### src/rtl/trng_sampler.sv
// Ring-oscillator TRNG front end: XOR + 2-flop sync, discard, repetition-count health test, W-bit packer.
// Optional von Neumann debiasing on post-discard samples when VN_CORRECTOR_EN is defined.
`timescale 1ns/1ps
module trng_sampler #(
  parameter int NRO       = 40,
  parameter int W         = 32,
  parameter int DISCARD   = 64,
  parameter int RCT_LIMIT = 32
) (
  input  logic           CLK,
  input  logic           RESET,
  input  logic [NRO-1:0] RO_IN,
  input  logic           EN,
  output logic [W-1:0]   DATA_O,
  output logic           VALID_O,
  input  logic           READY_I,
  output logic           FAIL_O
);

  localparam int CW = $clog2(W + 1);
  localparam int DW = $clog2(DISCARD + 2);

  logic          sync1_q, sync1_d;
  logic          sync2_q, sync2_d;
  logic [DW-1:0] disc_cnt_q, disc_cnt_d;
  logic [7:0]    rct_cnt_q, rct_cnt_d;
  logic          prev_q, prev_d;
  logic [W-1:0]  acc_q, acc_d;
  logic [CW-1:0] bit_cnt_q, bit_cnt_d;
  logic [W-1:0]  data_q, data_d;
  logic          valid_q, valid_d;
  logic          fail_q, fail_d;

  logic          raw_bit;
  logic          post_smp;
  logic          bit_vld;
  logic          bit_dat;
  logic          out_free;
  logic          acc_full;

  assign raw_bit = sync2_q;

  always_comb begin
    sync1_d    = ^RO_IN;
    sync2_d    = sync1_q;
    disc_cnt_d = disc_cnt_q;
    post_smp   = 1'b0;
    if (EN) begin
      if (disc_cnt_q < DW'(DISCARD)) begin
        disc_cnt_d = disc_cnt_q + DW'(1);
      end else begin
        post_smp = 1'b1;
      end
    end
  end

  // Health test sees every post-discard sample, before any debiasing.
  always_comb begin
    rct_cnt_d = rct_cnt_q;
    prev_d    = prev_q;
    if (post_smp) begin
      prev_d = raw_bit;
      if (rct_cnt_q == 8'd0 || raw_bit != prev_q) begin
        rct_cnt_d = 8'd1;
      end else if (rct_cnt_q < 8'(RCT_LIMIT)) begin
        rct_cnt_d = rct_cnt_q + 8'd1;
      end
    end
    fail_d = fail_q | (rct_cnt_d == 8'(RCT_LIMIT));
  end

`ifdef VN_CORRECTOR_EN
  logic pair_q, pair_d;
  logic first_q, first_d;

  // Second sample of a pair emits the first sample when the two differ.
  always_comb begin
    pair_d  = pair_q;
    first_d = first_q;
    bit_vld = 1'b0;
    bit_dat = first_q;
    if (post_smp && !fail_q) begin
      if (!pair_q) begin
        pair_d  = 1'b1;
        first_d = raw_bit;
      end else begin
        pair_d  = 1'b0;
        bit_vld = (first_q != raw_bit);
      end
    end
  end

  always_ff @(posedge CLK) begin
    if (RESET) begin
      pair_q  <= 1'b0;
      first_q <= 1'b0;
    end else begin
      pair_q  <= pair_d;
      first_q <= first_d;
    end
  end
`else
  assign bit_vld = post_smp & ~fail_q;
  assign bit_dat = raw_bit;
`endif

  always_comb begin
    acc_d     = acc_q;
    bit_cnt_d = bit_cnt_q;
    data_d    = data_q;
    valid_d   = valid_q;
    out_free  = ~valid_q | READY_I;
    acc_full  = (bit_cnt_q == CW'(W));
    if (valid_q && READY_I) begin
      valid_d = 1'b0;
    end
    if (!fail_q) begin
      if (acc_full) begin
        // A full accumulator waits for the output register; meanwhile new bits are lost.
        if (out_free) begin
          data_d    = acc_q;
          valid_d   = 1'b1;
          bit_cnt_d = '0;
          if (bit_vld) begin
            acc_d     = (acc_q << 1) | W'(bit_dat);
            bit_cnt_d = CW'(1);
          end
        end
      end else if (bit_vld) begin
        acc_d = (acc_q << 1) | W'(bit_dat);
        if (bit_cnt_q == CW'(W - 1) && out_free) begin
          data_d    = acc_d;
          valid_d   = 1'b1;
          bit_cnt_d = '0;
        end else begin
          bit_cnt_d = bit_cnt_q + CW'(1);
        end
      end
    end
    if (fail_d) begin
      valid_d = 1'b0;
      data_d  = '0;
    end
  end

  always_ff @(posedge CLK) begin
    if (RESET) begin
      sync1_q    <= 1'b0;
      sync2_q    <= 1'b0;
      disc_cnt_q <= '0;
      rct_cnt_q  <= '0;
      prev_q     <= 1'b0;
      acc_q      <= '0;
      bit_cnt_q  <= '0;
      data_q     <= '0;
      valid_q    <= 1'b0;
      fail_q     <= 1'b0;
    end else begin
      sync1_q    <= sync1_d;
      sync2_q    <= sync2_d;
      disc_cnt_q <= disc_cnt_d;
      rct_cnt_q  <= rct_cnt_d;
      prev_q     <= prev_d;
      acc_q      <= acc_d;
      bit_cnt_q  <= bit_cnt_d;
      data_q     <= data_d;
      valid_q    <= valid_d;
      fail_q     <= fail_d;
    end
  end

  assign DATA_O  = data_q;
  assign VALID_O = valid_q;
  assign FAIL_O  = fail_q;

endmodule
### config.mk
export PLATFORM = ihp-sg13g2
export DESIGN_NAME = trng_sampler
export DESIGN_NICKNAME = d
export VERILOG_FILES = /design/src/rtl/trng_sampler.sv
export SDC_FILE = /design/constraint.sdc
export NUM_CORES = 1
export LEC_CHECK = 0
export BUFFER_PORTS_ARGS = -buffer_cell sg13g2_buf_1
export CORE_MARGIN = 24
export CORE_UTILIZATION = 45
export DETAILED_ROUTE_END_ITERATION = 6
export PLACE_DENSITY = 0.7
export SLEW_MARGIN = 15
export SYNTH_ARGS = -nofsm -noshare
export SYNTH_HDL_FRONTEND = slang
export SYNTH_SLANG_ARGS = --single-unit
### constraint.sdc
create_clock -name CLK -period 2.7 [get_ports CLK]
set_clock_uncertainty 0.1 [all_clocks]
set_input_delay 0.27 -clock CLK [delete_from_list [all_inputs] [get_ports CLK]]
set_output_delay 0.27 -clock CLK [all_outputs]
set_load 0.02 [all_outputs]
==> run summary <==
status -> finished with violations
failing checks -> fanout limit
Slew Viols, Final -> 0
Hold Vio Cnt, Final -> 0
initial antenna violation count -> 0
Combinational Power Share -> 4.6%
antenna cells -> 0
share of layout cells above drive strength 1 -> 7.829%
IO Pins -> 78
Core Footprint -> 18880 um^2
crit path launch type -> flop
post-synth cell types -> 32
Pre-Repair DR Iteration Count -> 4
sw power -> 0.0004785 W
clock latency on the worst-skew pair -> 0.30 ns
# DRC -> 0
Pint -> 0.002789 W
DP Cell Count -> 654
Synth Area per Inst -> 17.87 um^2
Setup Fix Bufs, Post-CTS -> 0
Final Cycle Share -> 69.49%
Worst Setup Slack, final -> 0.8238 ns
PortBufs -> 77
total detailed-routing wirelength -> 14000 um
largest net degree at the start of global routing -> 17
Num CTS Buffers -> 17
Final min period -> 1.876 ns
maximum buffer depth of the clock tree -> 2
vias in the first global route -> 3706
Metal3 wire length -> 5995 um
floorplan row count -> 36
Antenna Nets Post-Route -> 0
CP required -> 2.77 ns
# Taps -> 0
H-tree levels -> 4
Setup crit end kind -> flop
clock root buffer -> buf_8
post-synthesis instance area -> 8704 um^2
GP Congestion -> 0.5701
max_cap viols -> 0
Power Density -> 309.3 nW/um^2
DP HPWL -> 11230 um
via density per instance -> 5.090
vias -> 3446
maximum vdd drop -> 0.003596 V
Synth Register Bits -> 90
Chip Width -> 187.1 um
drt wl/cell -> 20.68 um
gr ovfl total -> 0
Arrival @ worst endpoint -> 1.94 ns
Cells after Synth -> 487
Initial Utilization -> 46.11%
RSZ-0062 raised after global routing -> no
drt first-iter violations -> 165
Die Y -> 187.1 um
die area -> 35000 um^2
hold_buf cts -> 0
first-pass GRT wire length -> 22680 um
worst setup slack after placement -> 0.7044 ns
sequential area share after synthesis -> 50.66%
CTS tree -> built
crit-path max FO -> 7
worst relative slew slack -> 87.90%
Detail Route Metal4 WL -> 145 um
leakage -> 579.5 nW
Area Growth Syn to Fin -> 21.41%
Slew @ Worst Pin -> 0.3033 ns
max-fanout violation count -> 1
clock slew at the register clock pins of the worst setup and hold paths -> 0.03 ns
fin nets -> 717
yosys warns -> 1
part of the power in registers -> 55.9%
WS Path Type -> reg -> reg
Resized Gates After CTS -> 0
Total GRT Usage -> 5.712%
Metal2 WL -> 7862 um
Hold WS -> 0.09348 ns
switching part of the total -> 14.64%
Setup TNS Final -> 0 ns
Max Clk Rate -> 533.0 MHz
Clk pwr share -> 39.5%
final setup fails -> 0
Sink Count -> 90
Tot Pwr -> 0.003268 W
fin cells -> 677
worst min path class -> in -> reg
-- cells in the final DEF (no fill, tap or decap), types with 2 or more instances in the layout --
cell type / Yosys / final
mux2_1: 34 / 34
a21oi_1: 36 / 36
inv_1: 6 / 12
and2_1: 5 / 5
buf_8: 8 / 2
nand2_1: 72 / 72
tiehi: 1 / 90
nand3_1: 8 / 8
o21ai_1: 2 / 2
xnor2_1: 43 / 43
nor3_2: 31 / 31
nor2_1: 85 / 85
xor2_1: 12 / 12
and3_1: 3 / 3
nor3_1: 8 / 8
buf_1: 17 / 108
nor2b_1: 4 / 4
nor4_2: 2 / 2
or3_1: 3 / 3
nand4_1: 2 / 2
dfrbpq_1: 90 / 90
buf_16: 0 / 16
-- area by class of cell --
type,instances,area (um^2)
tie cells,90,653.2
flip-flops and latches,90,4409
multi-input cells,359,3883
fillers,993,8310
clock inverters,6,32.66
repair buffers,109,807.4
clock buffers,17,749.3
inverters,6,32.66
-- power by group through the flow --
stage,logic (W),clock network [W],registers (W)
global placement,0.000145,0,0.00184
CTS,0.000150,0.00132,0.00183
global route,0.000168,0.00137,0.00183
floorplan,0.000122,0,0.00184
finish,0.000150,0.00129,0.00183
detailed placement,0.000150,0,0.00184
-- per-layer routing --
layer | track usage [%] | up-vias | part of all wire [%]
Metal1 | - | 1956 | -
Metal2 | 14.72 | 1458 | 56
Metal3 | 8.798 | 32 | 43
Metal4 | 0 | 0 | 1.0
Metal5 | 0 | - | 0
-- cells in the mapped netlist (all sizes together) --
master,count,area [um^2]
dfrbpq,90,4409
nand3,8,72.58
a21oi,36,326.6
nor4,3,54.43
xnor2,43,624.2
nand3b,1,12.70
and2,6,56.25
or4,1,14.52
a221oi,1,14.52
o21ai,2,18.14
nand2,73,533.4
or3,3,38.10
a22oi,1,10.85
nand2b,1,9.072
mux2,34,616.9
xor2,12,174.2
nor3,39,578.8
buf,31,372.0
and4,1,14.52
nor2b,4,36.29
and3,3,38.10
nor2,85,616.9
nand4,2,21.77
inv,6,32.66
tiehi,1,7.258
-- kinds of logic (layout without fill, tap and decap cells) --
kind of cell	after synthesis	after routing	share of synthesized area [%]
xor gates and xnor gates	55	55	9.172
muxes	34	34	7.088
and+or+nand+nor	230	230	24.10
AOI/OAI and AO/OA	40	40	4.252
DFF	90	90	50.66
buffers and inverters	37	138	4.649
other	1	90	0.08339
-- state kept, by name, indices dropped and copies added (netlist names) --
| register | count |
|---|---|
| bit_dat | 1 |
| DATA_O | 32 |
| FAIL_O | 1 |
| acc_q | 32 |
| disc_cnt_q | 7 |
| bit_cnt_q | 6 |
| rct_cnt_q | 8 |
| sync1_q | 1 |
| VALID_O | 1 |
| prev_q | 1 |
-- metrics by stage --
| stage | utilization (%) | area [um^2] |
|---|---|---|
| global route | 55.98 | 10570 |
| finish | 55.98 | 10570 |
| CTS | 55.98 | 10570 |
| detailed placement | 51.84 | 9785 |
| floorplan | - | 9350 |
| global placement | 51.84 | 9785 |
-- critical path, stage by stage, from the launching register on --
cell,delay [ns]
dfrbpq_1,0.26
nand3b_1,0.23
nor4_2,0.25
and3_1,0.18
o21ai_1,0.07
nand3_1,0.15
buf_1,0.20
buf_1,0.23
nor3_2,0.09
-- worst paths after layout --
kind	from	endpoint	slack, ns	cells after the start
max	disc_cnt_q[6]	DATA_O[12]	0.82	8
min	RESET	bit_cnt_q[4]	0.09	2
max reg2reg	disc_cnt_q[6]	DATA_O[12]	0.82	8
min reg2reg	sync1_q	bit_dat	0.16	1
(Power assumes the default switching activity.)
